The PDK used here is ASAP7 with modified .lib files: the timing, capacitance and power values were changed, while the .lef, .gds and wire RC files are unchanged. All results below are for the modified .lib, and differ from what the original PDK gives.

## src/rtl/fetch_unit.sv

```systemverilog
// Instruction fetch stage: holds the PC, keeps exactly one imem request outstanding and
// buffers the returned word in a one-entry output register toward decode.
module fetch_unit #(
    parameter int unsigned     XLEN     = 32,
    parameter logic [XLEN-1:0] RESET_PC = '0
) (
    input  logic            clk,
    input  logic            rst,
    output logic            imem_req_valid,
    input  logic            imem_req_ready,
    output logic [XLEN-1:0] imem_req_addr,
    input  logic            imem_resp_valid,
    input  logic [31:0]     imem_resp_data,
    input  logic            redirect_valid,
    input  logic [XLEN-1:0] redirect_pc,
    output logic            if_valid,
    input  logic            if_ready,
    output logic [31:0]     if_instr,
    output logic [XLEN-1:0] if_pc,
    output logic [6:0]      if_opcode,
    output logic [2:0]      if_funct3,
    output logic [6:0]      if_funct7
);

    localparam logic [31:0] NOP_INSTR = 32'h0000_0013;

    typedef enum logic [2:0] {
        S_IDLE,
        S_REQ,
        S_WAIT,
        S_HOLD,
        S_DRAIN
    } state_t;

    state_t          state;
    logic [XLEN-1:0] pc;
    logic [XLEN-1:0] redirect_target;

    // Misaligned targets are silently aligned; no trap is raised here.
    assign redirect_target = {redirect_pc[XLEN-1:2], 2'b00};

    assign imem_req_valid = (state == S_REQ);
    assign imem_req_addr  = pc;

    assign if_opcode = if_instr[6:0];
    assign if_funct3 = if_instr[14:12];
    assign if_funct7 = if_instr[31:25];

    // NOTE: every register here uses non-blocking assignment so all branches see pre-edge values.
    always_ff @(posedge clk or posedge rst) begin
        if (rst) begin
            state    <= S_IDLE;
            pc       <= RESET_PC;
            if_valid <= 1'b0;
            if_instr <= NOP_INSTR;
            if_pc    <= RESET_PC;
        end else if (redirect_valid) begin
            // A handshake in this cycle still completes; the held word is simply not re-presented.
            pc       <= redirect_target;
            if_valid <= 1'b0;
            case (state)
                // An accepted request targets the old PC, so its response must be drained.
                S_REQ:           state <= imem_req_ready ? S_DRAIN : S_REQ;
                S_WAIT, S_DRAIN: state <= imem_resp_valid ? S_REQ : S_DRAIN;
                default:         state <= S_REQ;
            endcase
        end else begin
            case (state)
                S_IDLE: state <= S_REQ;
                S_REQ: begin
                    if (imem_req_ready) state <= S_WAIT;
                end
                S_WAIT: begin
                    if (imem_resp_valid) begin
                        if_instr <= imem_resp_data;
                        if_pc    <= pc;
                        if_valid <= 1'b1;
                        state    <= S_HOLD;
                    end
                end
                S_HOLD: begin
                    if (if_ready) begin
                        if_valid <= 1'b0;
                        pc       <= pc + XLEN'(4);
                        state    <= S_REQ;
                    end
                end
                S_DRAIN: begin
                    if (imem_resp_valid) state <= S_REQ;
                end
                default: state <= S_IDLE;
            endcase
        end
    end

endmodule
```

## config.mk

```make
export PLATFORM = asap7
export DESIGN_NAME = fetch_unit
export DESIGN_NICKNAME = d
export VERILOG_FILES = /design/src/rtl/fetch_unit.sv
export SDC_FILE = /design/constraint.sdc
export NUM_CORES = 1
export LEC_CHECK = 0
export BC_NLDM_LIB_FILES = /design/modified/asap7sc7p5t_AO_RVT_FF_nldm_211120.lib /design/modified/asap7sc7p5t_INVBUF_RVT_FF_nldm_220122.lib /design/modified/asap7sc7p5t_OA_RVT_FF_nldm_211120.lib /design/modified/asap7sc7p5t_SIMPLE_RVT_FF_nldm_211120.lib /design/modified/asap7sc7p5t_SEQ_RVT_FF_nldm_220123.lib
export BUFFER_PORTS_ARGS = -buffer_cell BUFx2_ASAP7_75t_R
export CAP_MARGIN = 5
export CORE_MARGIN = 1
export CORE_UTILIZATION = 47
export CORNER = BC
export DETAILED_ROUTE_END_ITERATION = 7
export HOLD_SLACK_MARGIN = 6.0
export PLACE_DENSITY = 0.89
export RECOVER_POWER = 50
export REMOVE_ABC_BUFFERS = 1
export SLEW_MARGIN = 20
export SYNTH_ARGS = -nofsm -noshare
export SYNTH_HDL_FRONTEND = slang
export SYNTH_SLANG_ARGS = --single-unit
```

## constraint.sdc

```tcl
# times in ps, capacitances in fF
create_clock -name clk -period 280 [get_ports clk]
set_clock_uncertainty 5 [all_clocks]
set_input_delay 28 -clock clk [delete_from_list [all_inputs] [get_ports clk]]
set_output_delay 28 -clock clk [all_outputs]
set_load 1 [all_outputs]
```

## asap7_excerpts/config.mk

```make
# From asap7/config.mk (excerpt)
# A value set with ?= is a default, which the design's own settings replace.
export DONT_USE_CELLS          = *x1p*_ASAP7* *xp*_ASAP7*
export DONT_USE_CELLS          += SDF* ICG*
export IO_PLACER_H             ?= M4
export IO_PLACER_V             ?= M5
export MIN_ROUTING_LAYER       ?= M2
export MIN_CLK_ROUTING_LAYER   ?= M4
export MAX_ROUTING_LAYER       ?= M7
```

## asap7_excerpts/tech.lef

```lef
# From asap7/lef/asap7_tech_1x_201209.lef (excerpt)
LAYER M2
  TYPE ROUTING ;
  DIRECTION HORIZONTAL ;
  WIDTH 0.018 ;
  PITCH 0.045 0.036 ;
END M2
LAYER M3
  TYPE ROUTING ;
  DIRECTION VERTICAL ;
  PITCH 0.036 ;
  WIDTH 0.018 ;
END M3
LAYER M4
  TYPE ROUTING ;
  DIRECTION HORIZONTAL ;
  PITCH 0.048 ;
  WIDTH 0.024 ;
END M4
LAYER M5
  TYPE ROUTING ;
  DIRECTION VERTICAL ;
  PITCH 0.048 ;
  WIDTH 0.024 ;
END M5
LAYER M6
  TYPE ROUTING ;
  DIRECTION HORIZONTAL ;
  PITCH 0.064 ;
  WIDTH 0.032 ;
END M6
LAYER M7
  TYPE ROUTING ;
  DIRECTION VERTICAL ;
  PITCH 0.064 ;
  WIDTH 0.032 ;
  TYPE ROUTING ;
  DIRECTION VERTICAL ;
END M7
# From asap7/lef/asap7sc7p5t_28_R_1x_220121a.lef (excerpt)
SITE asap7sc7p5t
  CLASS CORE ;
  SIZE 0.054 BY 0.270 ;
END asap7sc7p5t
```

## asap7_excerpts/setRC.tcl

```tcl
# From asap7/setRC.tcl (excerpt)
# kohm/um and fF/um, for estimates until the routed wires are extracted.
set_layer_rc -layer M2 -resistance 4.62311E-02 -capacitance 1.84542E-01
set_layer_rc -layer M3 -resistance 3.63251E-02 -capacitance 1.53955E-01
set_layer_rc -layer M4 -resistance 2.03083E-02 -capacitance 1.89434E-01
set_layer_rc -layer M5 -resistance 1.93005E-02 -capacitance 1.71593E-01
set_layer_rc -layer M6 -resistance 1.18619E-02 -capacitance 1.76146E-01
set_layer_rc -layer M7 -resistance 1.25311E-02 -capacitance 1.47030E-01
set_wire_rc -signal -resistance 3.23151E-02 -capacitance 1.73323E-01
set_wire_rc -clock -resistance 5.13971E-02 -capacitance 1.44549E-01
```

## asap7_excerpts/modified/cells.lib

```liberty
/* Modified .lib (not the original ASAP7 values) */
/* Excerpt of the modified library that the flow read. It holds, for a selection of cell families,
   the type with the most instances after synthesis of run 1. It also covers part of the worst setup
   path after synthesis of run 1. Delay tables are given for some arcs of that path, cut to the rows
   and columns near its slews and loads. Further tables are examples, with their first few index
   points only. All files have the units and conditions of the first. Other cells, attributes and
   tables are omitted. */
/* /design/modified/asap7sc7p5t_AO_RVT_FF_nldm_211120.lib (modified) */
library (asap7sc7p5t_AO_RVT_FF_nldm_211120) {
  delay_model : table_lookup;
  capacitive_load_unit (1,ff);
  leakage_power_unit : "1pW";
  time_unit : "1ps";
  voltage_unit : "1V";
  input_threshold_pct_fall : 50;
  input_threshold_pct_rise : 50;
  nom_voltage : 0.77;
  output_threshold_pct_fall : 50;
  output_threshold_pct_rise : 50;
  slew_lower_threshold_pct_fall : 10;
  slew_lower_threshold_pct_rise : 10;
  slew_upper_threshold_pct_fall : 90;
  slew_upper_threshold_pct_rise : 90;
  lu_table_template (delay_template_7x7_x1) {
    variable_1 : input_net_transition;
    variable_2 : total_output_net_capacitance;
  }
  cell (AO21x1_ASAP7_75t_R) {
    area : 0.08748;
    leakage_power () {
      value : 113.181;
    }
    pin (Y) {
      direction : output;
      function : "(A1 * A2) + (B)";
    }
    pin (A1) {
      direction : input;
      capacitance : 0.471206;
    }
    pin (A2) {
      direction : input;
      capacitance : 0.481971;
    }
    pin (B) {
      direction : input;
      capacitance : 0.482192;
    }
  }
  cell (AO21x2_ASAP7_75t_R) {
    area : 0.10206;
    pin (Y) {
      direction : output;
      function : "(A1 * A2) + (B)";
      timing () {
        related_pin : "A2";
        timing_sense : positive_unate;
        timing_type : combinational;
        cell_rise (delay_template_7x7_x1) {
          index_1 ("10, 20, 40");
          index_2 ("1.44, 2.88");
          values ( \
            "21.7142, 24.9809", \
            "25.123, 28.4245", \
            "30.0532, 33.4076" \
          );
        }
      }
    }
    pin (A1) {
      direction : input;
      capacitance : 0.470923;
    }
    pin (A2) {
      direction : input;
      capacitance : 0.483024;
    }
    pin (B) {
      direction : input;
      capacitance : 0.483216;
    }
  }
}
/* /design/modified/asap7sc7p5t_INVBUF_RVT_FF_nldm_220122.lib (modified) */
library (asap7sc7p5t_INVBUF_RVT_FF_nldm_211120) {
  lu_table_template (delay_template_7x7_x1) {
    variable_1 : input_net_transition;
    variable_2 : total_output_net_capacitance;
  }
  power_lut_template (power_template_7x7_x1) {
    variable_1 : input_transition_time;
    variable_2 : total_output_net_capacitance;
  }
  cell (BUFx2_ASAP7_75t_R) {
    area : 0.0729;
    leakage_power () {
      value : 131.338;
    }
    pin (Y) {
      direction : output;
      function : "A";
    }
    pin (A) {
      direction : input;
      capacitance : 0.490486;
    }
  }
  cell (BUFx6f_ASAP7_75t_R) {
    area : 0.1458;
    pin (Y) {
      direction : output;
      function : "A";
      timing () {
        related_pin : "A";
        timing_sense : positive_unate;
        timing_type : combinational;
        cell_fall (delay_template_7x7_x1) {
          index_1 ("10, 20");
          index_2 ("2.88, 5.76, 11.52");
          values ( \
            "13.0978, 14.6844, 17.3901", \
            "16.1118, 17.723, 20.3791" \
          );
        }
      }
    }
    pin (A) {
      direction : input;
      capacitance : 1.13319;
    }
  }
  cell (INVx1_ASAP7_75t_R) {
    area : 0.04374;
    leakage_power () {
      value : 52.8382;
    }
    pin (Y) {
      direction : output;
      function : "!A";
      timing () {
        related_pin : "A";
        timing_sense : negative_unate;
        timing_type : combinational;
        cell_rise (delay_template_7x7_x1) {
          index_1 ("5, 10, 20");
          index_2 ("0.72, 1.44, 2.88");
          values ( \
            "7.00136, 9.66353, 14.8765", \
            "8.99378, 11.9305, 17.12", \
            "11.8134, 15.7143, 21.861" \
          );
        }
      }
      internal_power () {
        related_pin : "A";
        rise_power (power_template_7x7_x1) {
          index_1 ("5, 10, 20");
          index_2 ("0.72, 1.44");
          values ( \
            "0.19202, 0.197763", \
            "0.184883, 0.188339", \
            "0.187376, 0.188726" \
          );
        }
      }
    }
    pin (A) {
      direction : input;
      capacitance : 0.711065;
    }
  }
}
/* /design/modified/asap7sc7p5t_OA_RVT_FF_nldm_211120.lib (modified) */
library (asap7sc7p5t_OA_RVT_FF_nldm_211120) {
  lu_table_template (delay_template_7x7_x1) {
    variable_1 : input_net_transition;
    variable_2 : total_output_net_capacitance;
  }
  power_lut_template (power_template_7x7_x1) {
    variable_1 : input_transition_time;
    variable_2 : total_output_net_capacitance;
  }
  cell (OA21x2_ASAP7_75t_R) {
    area : 0.10206;
    leakage_power () {
      value : 127.864;
    }
    pin (Y) {
      direction : output;
      function : "(A1 * B) + (A2 * B)";
      timing () {
        related_pin : "A1";
        timing_sense : positive_unate;
        timing_type : combinational;
        cell_rise (delay_template_7x7_x1) {
          index_1 ("5, 10");
          index_2 ("1.44, 2.88");
          values ( \
            "14.9911, 17.4166", \
            "16.3919, 18.818" \
          );
        }
      }
      internal_power () {
        related_pin : "B";
        when : "(!A1 * A2)";
        rise_power (power_template_7x7_x1) {
          index_1 ("5, 10");
          index_2 ("1.44, 2.88");
          values ( \
            "0.305118, 0.319238", \
            "0.296827, 0.31001" \
          );
        }
      }
    }
    pin (A1) {
      direction : input;
      capacitance : 0.568888;
    }
    pin (A2) {
      direction : input;
      capacitance : 0.596611;
    }
    pin (B) {
      direction : input;
      capacitance : 0.585415;
    }
  }
}
/* /design/modified/asap7sc7p5t_SIMPLE_RVT_FF_nldm_211120.lib (modified) */
library (asap7sc7p5t_SIMPLE_RVT_FF_nldm_250407) {
  lu_table_template (delay_template_7x7) {
    variable_1 : input_net_transition;
    variable_2 : total_output_net_capacitance;
  }
  cell (AND2x2_ASAP7_75t_R) {
    area : 0.08748;
    cell_leakage_power : 115.151;
    leakage_power () {
      value : 115.151;
    }
    pin (Y) {
      direction : output;
      function : "(A * B)";
      timing () {
        related_pin : "A";
        timing_sense : positive_unate;
        timing_type : combinational;
        cell_rise (delay_template_7x7) {
          index_1 ("5, 10, 20");
          index_2 ("1.44, 2.88");
          values ( \
            "17.0054, 19.9172", \
            "18.1404, 21.0495", \
            "20.1661, 23.0906" \
          );
        }
      }
    }
    pin (A) {
      direction : input;
      capacitance : 0.452422;
    }
    pin (B) {
      direction : input;
      capacitance : 0.461609;
    }
  }
  cell (NAND2x1_ASAP7_75t_R) {
    area : 0.08748;
    cell_leakage_power : 70.1019;
    leakage_power () {
      value : 70.1019;
    }
    pin (Y) {
      direction : output;
      function : "(!A) + (!B)";
      timing () {
        related_pin : "A";
        timing_sense : negative_unate;
        timing_type : combinational;
        cell_rise (delay_template_7x7) {
          index_1 ("5, 10");
          index_2 ("0.72, 1.44, 2.88");
          values ( \
            "9.22838, 11.6111, 16.2427", \
            "11.1788, 13.5758, 18.2389" \
          );
        }
      }
    }
    pin (A) {
      direction : input;
      capacitance : 0.960292;
    }
    pin (B) {
      direction : input;
      capacitance : 0.961689;
    }
  }
  cell (OR2x2_ASAP7_75t_R) {
    area : 0.08748;
    cell_leakage_power : 173.014;
    leakage_power () {
      value : 173.014;
    }
    pin (Y) {
      direction : output;
      function : "(A) + (B)";
    }
    pin (A) {
      direction : input;
      capacitance : 0.43633;
    }
    pin (B) {
      direction : input;
      capacitance : 0.434752;
    }
  }
  cell (OR4x1_ASAP7_75t_R) {
    area : 0.10206;
    pin (Y) {
      direction : output;
      function : "(A) + (B) + (C) + (D)";
      timing () {
        related_pin : "A";
        timing_sense : positive_unate;
        timing_type : combinational;
        cell_fall (delay_template_7x7) {
          index_1 ("20, 40");
          index_2 ("1.44, 2.88");
          values ( \
            "28.0354, 32.6824", \
            "32.964, 37.6945" \
          );
        }
      }
    }
    pin (A) {
      direction : input;
      capacitance : 0.499267;
    }
    pin (B) {
      direction : input;
      capacitance : 0.46637;
    }
    pin (C) {
      direction : input;
      capacitance : 0.465374;
    }
    pin (D) {
      direction : input;
      capacitance : 0.479137;
    }
  }
  cell (OR5x1_ASAP7_75t_R) {
    area : 0.11664;
    pin (Y) {
      direction : output;
      function : "(A) + (B) + (C) + (D) + (E)";
      timing () {
        related_pin : "C";
        timing_sense : positive_unate;
        timing_type : combinational;
        cell_fall (delay_template_7x7) {
          index_1 ("5, 10");
          index_2 ("0.72, 1.44, 2.88");
          values ( \
            "29.4369, 32.5852, 37.6886", \
            "30.3727, 33.5191, 38.6193" \
          );
        }
      }
      timing () {
        related_pin : "D";
        timing_sense : positive_unate;
        timing_type : combinational;
        cell_fall (delay_template_7x7) {
          index_1 ("10, 20");
          index_2 ("1.44, 2.88");
          values ( \
            "34.7741, 39.8665", \
            "36.4108, 41.5003" \
          );
        }
      }
    }
    pin (A) {
      direction : input;
      capacitance : 0.431178;
    }
    pin (B) {
      direction : input;
      capacitance : 0.397083;
    }
    pin (C) {
      direction : input;
      capacitance : 0.39556;
    }
    pin (D) {
      direction : input;
      capacitance : 0.395869;
    }
    pin (E) {
      direction : input;
      capacitance : 0.426853;
    }
  }
  cell (TIEHIx1_ASAP7_75t_R) {
    area : 0.04374;
    cell_leakage_power : 1.08971;
    leakage_power () {
      value : 1.08971;
    }
    pin (H) {
      direction : output;
      function : "1";
    }
  }
  cell (XNOR2x1_ASAP7_75t_R) {
    area : 0.17496;
    cell_leakage_power : 222.674;
    leakage_power () {
      value : 222.674;
    }
    pin (Y) {
      direction : output;
      function : "(A * B) + (!A * !B)";
      timing () {
        related_pin : "B";
        timing_sense : non_unate;
        timing_type : combinational;
        cell_rise (delay_template_7x7) {
          index_1 ("10, 20, 40");
          index_2 ("0.72, 1.44, 2.88");
          values ( \
            "13.3072, 16.2578, 22.0211", \
            "16.0385, 19.4829, 25.6765", \
            "20.1151, 24.2409, 31.4594" \
          );
        }
      }
    }
    pin (A) {
      direction : input;
      capacitance : 1.5131;
    }
    pin (B) {
      direction : input;
      capacitance : 1.52932;
    }
  }
}
/* /design/modified/asap7sc7p5t_SEQ_RVT_FF_nldm_220123.lib (modified) */
library (asap7sc7p5t_SEQ_RVT_FF_nldm_220123) {
  lu_table_template (delay_template_7x7) {
    variable_1 : input_net_transition;
    variable_2 : total_output_net_capacitance;
  }
  power_lut_template (passive_power_template_7x1) {
    variable_1 : input_transition_time;
  }
  cell (DFFASRHQNx1_ASAP7_75t_R) {
    area : 0.37908;
    leakage_power () {
      value : 223.085;
    }
    pin (QN) {
      direction : output;
      function : "IQN";
      timing () {
        related_pin : "CLK";
        timing_sense : non_unate;
        timing_type : rising_edge;
        cell_fall (delay_template_7x7) {
          index_1 ("5, 10");
          index_2 ("2.88, 5.76");
          values ( \
            "50.9647, 61.465", \
            "52.641, 63.1381" \
          );
        }
      }
    }
    pin (CLK) {
      direction : input;
      capacitance : 0.387427;
      internal_power () {
        when : "(!D * !RESETN * !SETN * !QN)";
        rise_power (passive_power_template_7x1) {
          index_1 ("5, 10, 20");
          values ( \
            "0.377985, 0.372516, 0.367218" \
          );
        }
      }
    }
    pin (D) {
      direction : input;
      capacitance : 0.48004;
    }
    pin (RESETN) {
      direction : input;
      capacitance : 0.61824;
    }
    pin (SETN) {
      direction : input;
      capacitance : 0.896634;
    }
    ff (IQN,IQNN) {
      clear : "!SETN";
      clocked_on : "CLK";
      next_state : "!D";
      preset : "!RESETN";
    }
  }
}
```

# results with the modified .lib
# ---- Use of the excerpt's cells after synthesis of run 1
# cell count total_area_um2
set synth_cell_usage {}
lappend synth_cell_usage {INVx1 101 4.418}
lappend synth_cell_usage {DFFASRHQNx1 96 36.392}
lappend synth_cell_usage {OA21x2 66 6.736}
lappend synth_cell_usage {BUFx2 47 3.426}
lappend synth_cell_usage {OR2x2 36 3.149}
lappend synth_cell_usage {NAND2x1 32 2.799}
lappend synth_cell_usage {AND2x2 26 2.274}
lappend synth_cell_usage {AO21x1 24 2.100}
lappend synth_cell_usage {OR4x1 17 1.735}
lappend synth_cell_usage {XNOR2x1 14 2.449}
lappend synth_cell_usage {OR5x1 14 1.633}
lappend synth_cell_usage {AO21x2 2 0.204}
lappend synth_cell_usage {BUFx6f 1 0.146}
lappend synth_cell_usage {TIEHIx1 1 0.044}
lappend synth_cell_usage {{other types (16)} 53 6.080}
lappend synth_cell_usage {total 530 73.585}

# ---- Cell delays on the worst setup path before layout of run 1
# Ideal clock, no wire load.
dict set report synth_path_start {
  path_type {register to register}
  launch_clock_arrival_ps 0.0
}
# cell pins edges in_slew_ps output_load_fF arc_delay_ps out_arrival_ps
set synth_arcs {}
lappend synth_arcs {DFFASRHQNx1 CLK->QN rise->fall 0.0 3.90 53.0 53.0}
lappend synth_arcs {OR4x1 A->Y fall->fall 34.5 2.19 34.1 87.1}
lappend synth_arcs {OR5x1 D->Y fall->fall 17.6 2.01 38.1 125.1}
lappend synth_arcs {BUFx6f A->Y fall->fall 18.0 4.53 16.4 141.6}
lappend synth_arcs {OR5x1 C->Y fall->fall 7.4 1.53 33.4 174.9}
lappend synth_arcs {XNOR2x1 B->Y fall->rise 15.6 0.48 13.8 188.7}
lappend synth_arcs {AO21x2 A2->Y rise->rise 21.9 0.48 23.4 212.1}
dict set report synth_path_end {
  arrival_time_ps 212.1
  required_time_ps 258.9
  slack_ps 46.8
}

# results with the modified .lib
==> results of run 1 <==
state kept, by name, summed over array words and instances, names as in the netlist:
| name | count |
|---|---|
| if_instr | 32 |
| if_pc | 30 |
| imem_req_addr | 30 |
| state | 3 |
| if_valid | 1 |
worst paths after layout:
path | cells past startpoint | to | slack, ps | startpoint
hold / removal | 4 | state[0]$_DFFE_PP0P_ | 9 | imem_req_ready
setup / recovery | 5 | if_pc[17]$_DFFE_PP0P_ | 25 | state[0]$_DFFE_PP0P_
min in group asynchronous | 3 | if_instr[5]$_DFFE_PP0P_ | 33 | rst
max in group asynchronous | 4 | if_pc[5]$_DFFE_PP0P_ | 110 | rst
hold reg to reg | 2 | if_pc[19]$_DFFE_PP0P_ | 47 | if_pc[19]$_DFFE_PP0P_
setup reg to reg | 5 | if_pc[17]$_DFFE_PP0P_ | 25 | state[0]$_DFFE_PP0P_
cells in the mapped netlist (4+ instances only):
library cell  count
OR3x1            13
AND3x1            6
DFFASRHQNx1      96
NAND2x1          32
OAI21x1           8
XNOR2x2           8
OR4x1            17
INVx1           101
OA211x2           4
OR5x1            14
OR2x2            36
AO21x1           24
AND2x2           26
XNOR2x1          14
OA21x2           66
BUFx2            47
tightest hold or removal path, stage by stage:
cell,delay [ps]
BUFx2,10
OR5x1,15
OA21x2,14
OAI22x1,5
cells by family after synthesis:
kind of cell | count (synthesis)
AO/OA/AOI/OAI | 107
XOR/XNOR | 22
buffers and inverters | 151
flip-flops | 96
other | 2
AND/OR/NAND/NOR | 152
per-layer routing:
| layer | track usage, % | vias up | part of all wire, % |
|---|---|---|---|
| M3 | 19.40 | 447 | 47 |
| M5 | 2.616 | 2 | 3.5 |
| M6 | 0 | 0 | 0 |
| M7 | 0 | - | 0 |
| M2 | 22.74 | 3138 | 36 |
| M1 | - | 2189 | - |
| M4 | 3.547 | 92 | 13 |
metrics by stage:
stage	cell area (um2)	utilization (%)	setup slack, ps	hold slack [ps]	cells
6_report	98.68	63.69	25.39	8.727	952
5_1_grt	98.68	63.69	16.58	6.213	952
4_1_cts	98.50	63.58	33.25	6.081	948
3_5_place_dp	91.13	58.82	36.79	36.03	861
3_3_place_gp	91.13	58.82	39.11	35.82	861
2_1_floorplan	74.21	-	-61.76	16.90	579
power by group through the flow:
stage	Clock, mW	Combinational (mW)	Sequential (mW)
floorplan	0	0.635	0.996
global placement	0	0.926	0.994
detailed placement	0	0.935	0.998
CTS	0.315	0.958	0.983
global route	0.329	1.01	0.993
finish	0.308	0.962	0.984
what timing repair did:
item                                   CTS  global route
endpoints found under the hold margin   86             4
resized for setup                        0             0
hold buffers                            71             4
final cells by class:
type                    instances  area (um2)
clock buffers                  14       2.070
clock inverters                 2      0.1312
fillers                       782       56.25
inverters                     102       4.461
multi-input cells             281       28.99
flip-flops and latches         96       36.39
well taps                      92       2.683
tie cells                     100       4.374
repair buffers                265       19.58
==> out/summary.txt, run 1 <==
Simple-Gate Fraction of Synth Area -> 19.40%
Slowest CP cell -> DFFASRHQNx1
FP Rows -> 46
Main combinational cell family by area after synthesis -> simple AND/OR/NAND/NOR gates
Post-synth top flop -> DFFASRHQNx1
Max-Cap Viols -> 0
Crit-path leading delay family -> flip-flops
Final critical-path share of the clock period -> 90.93%
Fmax -> 3928 MHz
Max IR drop VDD -> 4.904 mV
IO Count -> 185
Adder-cell area share of the yosys netlist -> 0%
P_sw -> 628.5 uW
Fin. Hold Viols -> 0
Largest cells by area after synthesis -> DFFASRHQNx1 (49%), OA21x2 (9.2%), INVx1 (6.0%), BUFx2 (4.7%), OR2x2 (4.3%)
Clock share of power -> 13.7%
Root Buffer -> BUFx4
Arrival time at the worst endpoint -> 281 ps
Crit path capture type -> flop
Critical-path cell list -> INVx1 -> OR5x2 -> BUFx6f -> NAND2x1 -> OA21x2
Mapped Area -> 73.59 um2
Tot Pwr -> 2.254 mW
Post-synthesis compound-gate area fraction -> 14.90%
Pwr dens -> 22840 nW/um2
Max Buffers Root-to-Sink -> 2
Sequential share of power -> 43.7%
CP Launch Type -> flop
Post-synthesis register bit count -> 96
Post-synth top area cell -> DFFASRHQNx1
Mapped Cells -> 530
Total gr overflow -> 0
Sw Share -> 27.89%
CP Max Fanout -> 52
RSZ-0062 raised after global routing -> false
DR iter-0 viols -> 203
Clk sink count -> 96
Initial Utilization -> 47.50%
M4 wire length -> 224 um
Yosys Warn Count -> 1
Buffers on Ports -> 178
Setup Fix Bufs, Post-CTS -> 0
Seq/Total Area, Yosys -> 49.46%
Synthesis-to-layout area growth -> 34.10%
Commonest non-fill, non-tap cell in the layout -> BUFx2
Fin crit period -> 254.6 ps
Die area -> 210.6 um2
Setup CP Type -> reg2reg
Routed wl M3 -> 807 um
Comb pwr share -> 42.7%
Leak Pwr -> 68.49 nW
Syn avg cell area -> 0.1388 um2
Vias in the first global route -> 5471
Distinct cells, synth -> 30
Avg Vias per Cell -> 6.164
Drt pass-1 iters -> 4
Synth top area share -> 49.46%
Fin. max-slew vios -> 0
GP Congestion -> 0.5812
Via count -> 5868
Post-Route WL -> 1.701 mm
Hpwl dp -> 1.202 mm
Largest net degree at the start of global routing -> 58
Setup TNS -> 0 ps
XOR/XNOR Fraction of Synth Area -> 5.072%
Detailed-route DRC error count -> 0
TritonCTS clock tree -> done
Num CTS Buffers -> 9
Worst hold path type -> in2reg
Status -> finished, final reports clean
CP max stage delay -> 70 ps
Async SR Flop Fraction -> 100.0%
H-tree levels -> 3
Die Y -> 14.51 um
GRT Overall Usage -> 9.850%
First-pass GRT wire length -> 2.678 mm
M2 WL -> 610 um
Clock Pin Slew Worst Setup and Hold Paths -> 17 ps
Die X -> 14.51 um
Wire per inst -> 1.787 um
WP buf/inv -> 2
Most frequent cells in the layout -> BUFx2 (256), INVx1 (102), DFFASRHQNx1 (96), TIEHIx1 (96), OA21x2 (66)
Int Power -> 1.625 mW
Antenna viol nets, final -> 0
Share of cells above drive strength 1 -> 49.88%
CP Data Required Time -> 307 ps
Antenna Cells -> 0
Core area -> 154.9 um2
Worst skew pair latency -> 46 ps
Nets -> 925
Setup Viol. Count Final -> 0
Relative slew margins -> 44.54%
Least-Margin Pin Slew -> 177.5 ps
Note: power is estimated with default switching activity, not from simulation.
==> inputs of run 2 (changes only) <==
--- a/config.mk
+++ b/config.mk
@@ -12,10 +12,12 @@
 export CORE_UTILIZATION = 47
 export CORNER = BC
 export DETAILED_ROUTE_END_ITERATION = 7
+export GPL_TIMING_DRIVEN = 0
 export HOLD_SLACK_MARGIN = 6.0
 export PLACE_DENSITY = 0.89
 export RECOVER_POWER = 50
 export REMOVE_ABC_BUFFERS = 1
+export SETUP_SLACK_MARGIN = 40.0
 export SLEW_MARGIN = 20
 export SYNTH_ARGS = -nofsm -noshare
 export SYNTH_HDL_FRONTEND = slang
# results with the modified .lib
==> run 2 against run 1 <==
Compared with the run above: clock-buffer cell count down 2; critical endpoint is now imem_req_addr[28]$_DFFE_PP0P_; worst setup slack gained 17 ps; flip-flop and latch count unchanged; largest cell class unchanged.
==> out/summary.txt, run 2 (same netlist as run 1, synthesis figures left out) <==
Final critical-path share of the clock period -> 84.77%
Fin. Hold Viols -> 0
Largest net degree at the start of global routing -> 41
Crit-path leading delay family -> simple AND/OR/NAND/NOR gates
Clk sink count -> 96
Comb pwr share -> 44.7%
CP Launch Type -> flop
Fmax -> 4213 MHz
First-pass GRT wire length -> 2.744 mm
Num CTS Buffers -> 9
Setup CP Type -> reg2reg
Leak Pwr -> 71.71 nW
Fin crit period -> 237.3 ps
GP Congestion -> 0.5723
Antenna Cells -> 0
Pre-CTS WS -> -122.0 ps
Die Y -> 14.51 um
Vias in the first global route -> 5465
Setup TNS -> 0 ps
Worst hold path type -> in2reg
Hpwl dp -> 1.170 mm
Least-Margin Pin Slew -> 221.5 ps
P_sw -> 646.3 uW
IO Count -> 185
Setup ws final -> 42.65 ps
# fillers -> 768
Antenna viol nets, final -> 0
Int Power -> 1.605 mW
TritonCTS clock tree -> done
Arrival time at the worst endpoint -> 274 ps
Total gr overflow -> 0
Clock share of power -> 12.0%
WHS -> 9.410 ps
GRT Overall Usage -> 10.23%
Die area -> 210.6 um2
Core area -> 154.9 um2
Most frequent cells in the layout -> BUFx2 (252), INVx1 (100), DFFASRHQNx1 (96), TIEHIx1 (96), OA21x2 (66)
Fin. max-slew vios -> 0
M4 wire length -> 255 um
Max IR drop VDD -> 4.470 mV
Crit path capture type -> flop
Slowest CP cell -> DFFASRHQNx1
Synthesis-to-layout area growth -> 35.78%
CP Data Required Time -> 317 ps
Critical-path cell list -> OR4x1 -> OR5x2 -> OR5x1 -> XNOR2x1 -> AO21x2
Sequential share of power -> 43.3%
Commonest non-fill, non-tap cell in the layout -> BUFx2
H-tree levels -> 3
Wire per inst -> 1.912 um
Avg Vias per Cell -> 6.305
RSZ-0062 raised after global routing -> false
Worst skew pair latency -> 46 ps
Max-Cap Viols -> 0
Root Buffer -> BUFx4
Relative slew margins -> 30.79%
Buffers on Ports -> 178
CP max stage delay -> 51 ps
Via count -> 6040
Die X -> 14.51 um
DR iter-0 viols -> 199
Share of cells above drive strength 1 -> 50.69%
CP Max Fanout -> 6
Largest register FFs -> 32
Status -> finished, final reports clean
Max Buffers Root-to-Sink -> 2
Detailed-route DRC error count -> 0
Initial Utilization -> 47.50%
Biggest register -> if_instr
Pwr dens -> 22530 nW/um2
Post-Route WL -> 1.832 mm
Nets -> 932
Setup Viol. Count Final -> 0
Routed wl M3 -> 856 um
Clock Pin Slew Worst Setup and Hold Paths -> 18 ps
FP Rows -> 46
Sw Share -> 28.71%
WP buf/inv -> 0
M2 WL -> 656 um
Drt pass-1 iters -> 4
run 2: cell count changes in the layout (fill, tap and decap cells not counted):
| cell | previous run | this run |
|---|---|---|
| BUFx2 | 256 | 252 |
| BUFx16f | 0 | 3 |
| BUFx3 | 8 | 11 |
| INVx1 | 102 | 100 |
| OR3x1 | 13 | 11 |
| OR3x2 | 0 | 2 |
| AND4x2 | 0 | 1 |
| BUFx24 | 1 | 0 |
| BUFx6f | 2 | 3 |
| INVx2 | 1 | 2 |
| INVx4 | 0 | 1 |
| INVx8 | 0 | 1 |
| OR4x2 | 1 | 2 |
| OR5x2 | 1 | 2 |
run 2: worst paths after layout:
path	from	endpoint	slack, ps	depth (start not counted)
hold reg to reg	state[0]$_DFFE_PP0P_	state[0]$_DFFE_PP0P_	46	2
setup / recovery	imem_req_addr[11]$_DFFE_PP0P_	imem_req_addr[28]$_DFFE_PP0P_	43	5
setup reg to reg	imem_req_addr[11]$_DFFE_PP0P_	imem_req_addr[28]$_DFFE_PP0P_	43	5
max in group asynchronous	rst	if_instr[1]$_DFFE_PP1P_	60	6
min in group asynchronous	rst	if_instr[27]$_DFFE_PP0P_	51	4
hold / removal	imem_resp_data[2]	if_instr[2]$_DFFE_PP0P_	9	4
run 2: cell type report:
class | instances | area [um2] | area share (%)
tie cells | 100 | 4.374 | 4.378
multi-input cells | 284 | 29.38 | 29.40
clock inverters | 3 | 0.2187 | 0.2189
well taps | 92 | 2.683 | 2.685
inverters | 102 | 4.578 | 4.582
flip-flops and latches | 96 | 36.39 | 36.42
clock buffers | 12 | 1.560 | 1.561
repair buffers | 269 | 20.73 | 20.75
run 2: stage by stage:
step | area (um2) | power (mW) | instances | utilization (%)
finish | 99.92 | 2.252 | 958 | 64.49
global route | 99.92 | 2.325 | 958 | 64.49
CTS | 99.00 | 2.231 | 946 | 63.90
detailed placement | 91.20 | 1.931 | 853 | 58.87
global placement | 89.87 | 1.934 | 849 | 58.01
floorplan | 74.21 | 1.631 | 579 | -
run 2: repair_timing:
item	4_1_cts	5_1_grt
endpoints found under the hold margin	92	2
pin swaps	3	2
endpoints found under the setup margin	73	44
setup buffers	5	9
hold buffers	71	2
cloned	2	1
resized for setup	9	2
run 2: power by group through the flow:
stage	logic, mW	registers, mW	clock network [mW]
after floorplan	0.635	0.996	0
final	1.01	0.975	0.270
after CTS	0.978	0.979	0.274
after detailed placement	0.927	1.00	0
after global placement	0.925	1.01	0
after global routing	1.05	0.984	0.286
run 2: per-layer routing:
layer	GRT usage [%]	share of wire, %
M7	0	0
M6	0	0
M5	2.970	3.5
M4	3.414	14
M3	19.65	47
M2	24.28	36
run 2: worst reg2reg max path: stages (launching register included):
cell	delay [ps]
DFFASRHQNx1	51
OR4x1	40
OR5x2	50
OR5x1	38
XNOR2x1	26
AO21x2	24
==> inputs of run 3 (changes only) <==
--- a/config.mk
+++ b/config.mk
@@ -9,12 +9,12 @@
 export BUFFER_PORTS_ARGS = -buffer_cell BUFx2_ASAP7_75t_R
 export CAP_MARGIN = 5
 export CORE_MARGIN = 1
-export CORE_UTILIZATION = 47
+export CORE_UTILIZATION = 50
 export CORNER = BC
 export DETAILED_ROUTE_END_ITERATION = 7
 export GPL_TIMING_DRIVEN = 0
 export HOLD_SLACK_MARGIN = 6.0
-export PLACE_DENSITY = 0.89
+export PLACE_DENSITY = 0.9
 export RECOVER_POWER = 50
 export REMOVE_ABC_BUFFERS = 1
 export SETUP_SLACK_MARGIN = 40.0
==> constraint.sdc (replaced) <==
# times in ps, capacitances in fF
create_clock -name clk -period 240 [get_ports clk]
set_clock_uncertainty 5 [all_clocks]
set_input_delay 24 -clock clk [delete_from_list [all_inputs] [get_ports clk]]
set_output_delay 24 -clock clk [all_outputs]
set_load 1 [all_outputs]
# results with the modified .lib
==> run 3 against run 2 <==
Compared with the run above: maximum frequency up 1.5%; flip-flop and latch count unchanged; cell area up 8.7%; critical path type unchanged; largest power group unchanged.
==> out/summary.txt, run 3 (same netlist as run 1, synthesis figures left out) <==
Num CTS Buffers -> 9
CP Launch Type -> flop
Die X -> 14.13 um
Final Cell Area -> 108.6 um2
Tot Pwr -> 2.809 mW
Nets -> 998
Synthesis-to-layout area growth -> 47.57%
Relative slew margins -> 62.34%
Setup ws final -> 6.110 ps
M4 wire length -> 343 um
Least-Margin Pin Slew -> 120.5 ps
Share of cells above drive strength 1 -> 57.25%
Leak Pwr -> 88.87 nW
Largest register FFs -> 32
GP Congestion -> 0.5596
CP Data Required Time -> 276 ps
Crit path capture type -> flop
Setup Viol. Count Final -> 0
Cell area after placement -> 91.08 um2
Worst skew pair latency -> 46 ps
Max Buffers Root-to-Sink -> 2
Via count -> 6623
Wire per inst -> 2.169 um
Biggest register -> if_instr
Max-Cap Viols -> 0
CP Max Fanout -> 6
Post-Route WL -> 2.210 mm
Buffers on Ports -> 178
Final critical-path share of the clock period -> 97.45%
Core area -> 143.7 um2
Fin. Hold Viols -> 0
Drt pass-1 iters -> 6
IO Count -> 185
DR iter-0 viols -> 142
Core Util, Final -> 75.57%
Clk sink count -> 96
Layout Cells excl Fill -> 1019
Arrival time at the worst endpoint -> 270 ps
Routed wl M3 -> 1.101 mm
First-pass GRT wire length -> 3.120 mm
Clock Pin Slew Worst Setup and Hold Paths -> 18 ps
Fin crit period -> 233.9 ps
FP Rows -> 44
Most frequent cells in the layout -> BUFx2 (280), INVx1 (99), DFFASRHQNx1 (96), TIEHIx1 (96), OA21x2 (66)
Multi-input gate area -> 31.57 um2
Worst reg2reg path depth -> 5
Placed cells -> 849
M2 WL -> 683 um
Fin. max-slew vios -> 0
Die area -> 199.7 um2
Fmax -> 4276 MHz
Storage element area -> 36.39 um2
Hpwl dp -> 1.174 mm
# fillers -> 633
Detailed-route DRC error count -> 0
Antenna viol nets, final -> 0
Setup CP Type -> reg2reg
Avg Vias per Cell -> 6.500
Worst hold path type -> in2reg
Pwr dens -> 25870 nW/um2
GRT Overall Usage -> 12.51%
Pre-CTS WS -> -154.7 ps
Hold path depth -> 4
Root Buffer -> BUFx4
Max IR drop VDD -> 5.621 mV
RSZ-0062 raised after global routing -> true
Register-to-register setup slack -> 6 ps
Total gr overflow -> 0
Largest net degree at the start of global routing -> 46
H-tree levels -> 3
TritonCTS clock tree -> done
Status -> finished, final reports clean
Die Y -> 14.13 um
Antenna Cells -> 0
Vias in the first global route -> 6002
Initial Utilization -> 51.21%
Commonest non-fill, non-tap cell in the layout -> BUFx2
[run 3: changes by cell type in the layout (fill, tap and decap cells not counted), sizes merged]
cell and delta:
OR3 +1, OR4 +2, INV -1, BUF +62
OR5 +1
[run 3: power by group]
group | internal (mW) | switching, mW
Combinational | 0.789 | 0.522
Sequential | 1.02 | 0.150
Clock | 0.167 | 0.162
Total | 1.97 | 0.835
[run 3: timing repair]
action,4_1_cts,5_1_grt
hold buffers,91,8
endpoints found under the hold margin,77,8
gates resized for setup,21,46
endpoints found under the setup margin,95,91
pin swaps,28,18
gates cloned,11,6
setup buffers,30,10
[run 3: final cells by class]
type / count / area share, %
well taps: 88 / 2.363
clock inverters: 1 / 0.05371
repair buffers: 330 / 25.00
flip-flops and latches: 96 / 33.51
repair inverters: 1 / 0.08056
multi-input cells: 288 / 29.07
clock buffers: 13 / 1.692
tie cells: 100 / 4.028
inverters: 102 / 4.202
[run 3: metal layers]
metal  track usage (%)  share of wire (%)  vias to the layer above
M1                   -                  -                     2355
M2               28.17                 31                     3512
M3               25.92                 50                      650
M4               3.723                 16                      104
M5               3.316                3.7                        2
M6                   0                  0                        0
M7                   0                  0                        -
[run 3: metrics by stage]
step / hold slack, ps / setup TNS (ps)
6_report: 7.507 / 0
5_1_grt: 4.888 / 0
4_1_cts: 6.043 / 0
3_5_place_dp: 28.95 / -5818
3_3_place_gp: 31.87 / -14714
2_1_floorplan: 12.90 / -6409
[run 3: worst max-delay path, stage by stage (launching register included)]
cell and delay (ps):
DFFASRHQNx1 52, OR4x1 39, OR5x2 46, OR5x1 36, XNOR2x1 26, AO21x2 24
[run 3: final timing paths]
check,start,end
min reg2reg,if_pc[27]$_DFFE_PP0P_,if_pc[27]$_DFFE_PP0P_
max,imem_req_addr[11]$_DFFE_PP0P_,imem_req_addr[31]$_DFFE_PP0P_
min in group asynchronous,rst,if_instr[0]$_DFFE_PP1P_
min,imem_resp_data[29],if_instr[29]$_DFFE_PP0P_
max reg2reg,imem_req_addr[11]$_DFFE_PP0P_,imem_req_addr[31]$_DFFE_PP0P_
max in group asynchronous,rst,if_instr[4]$_DFFE_PP1P_
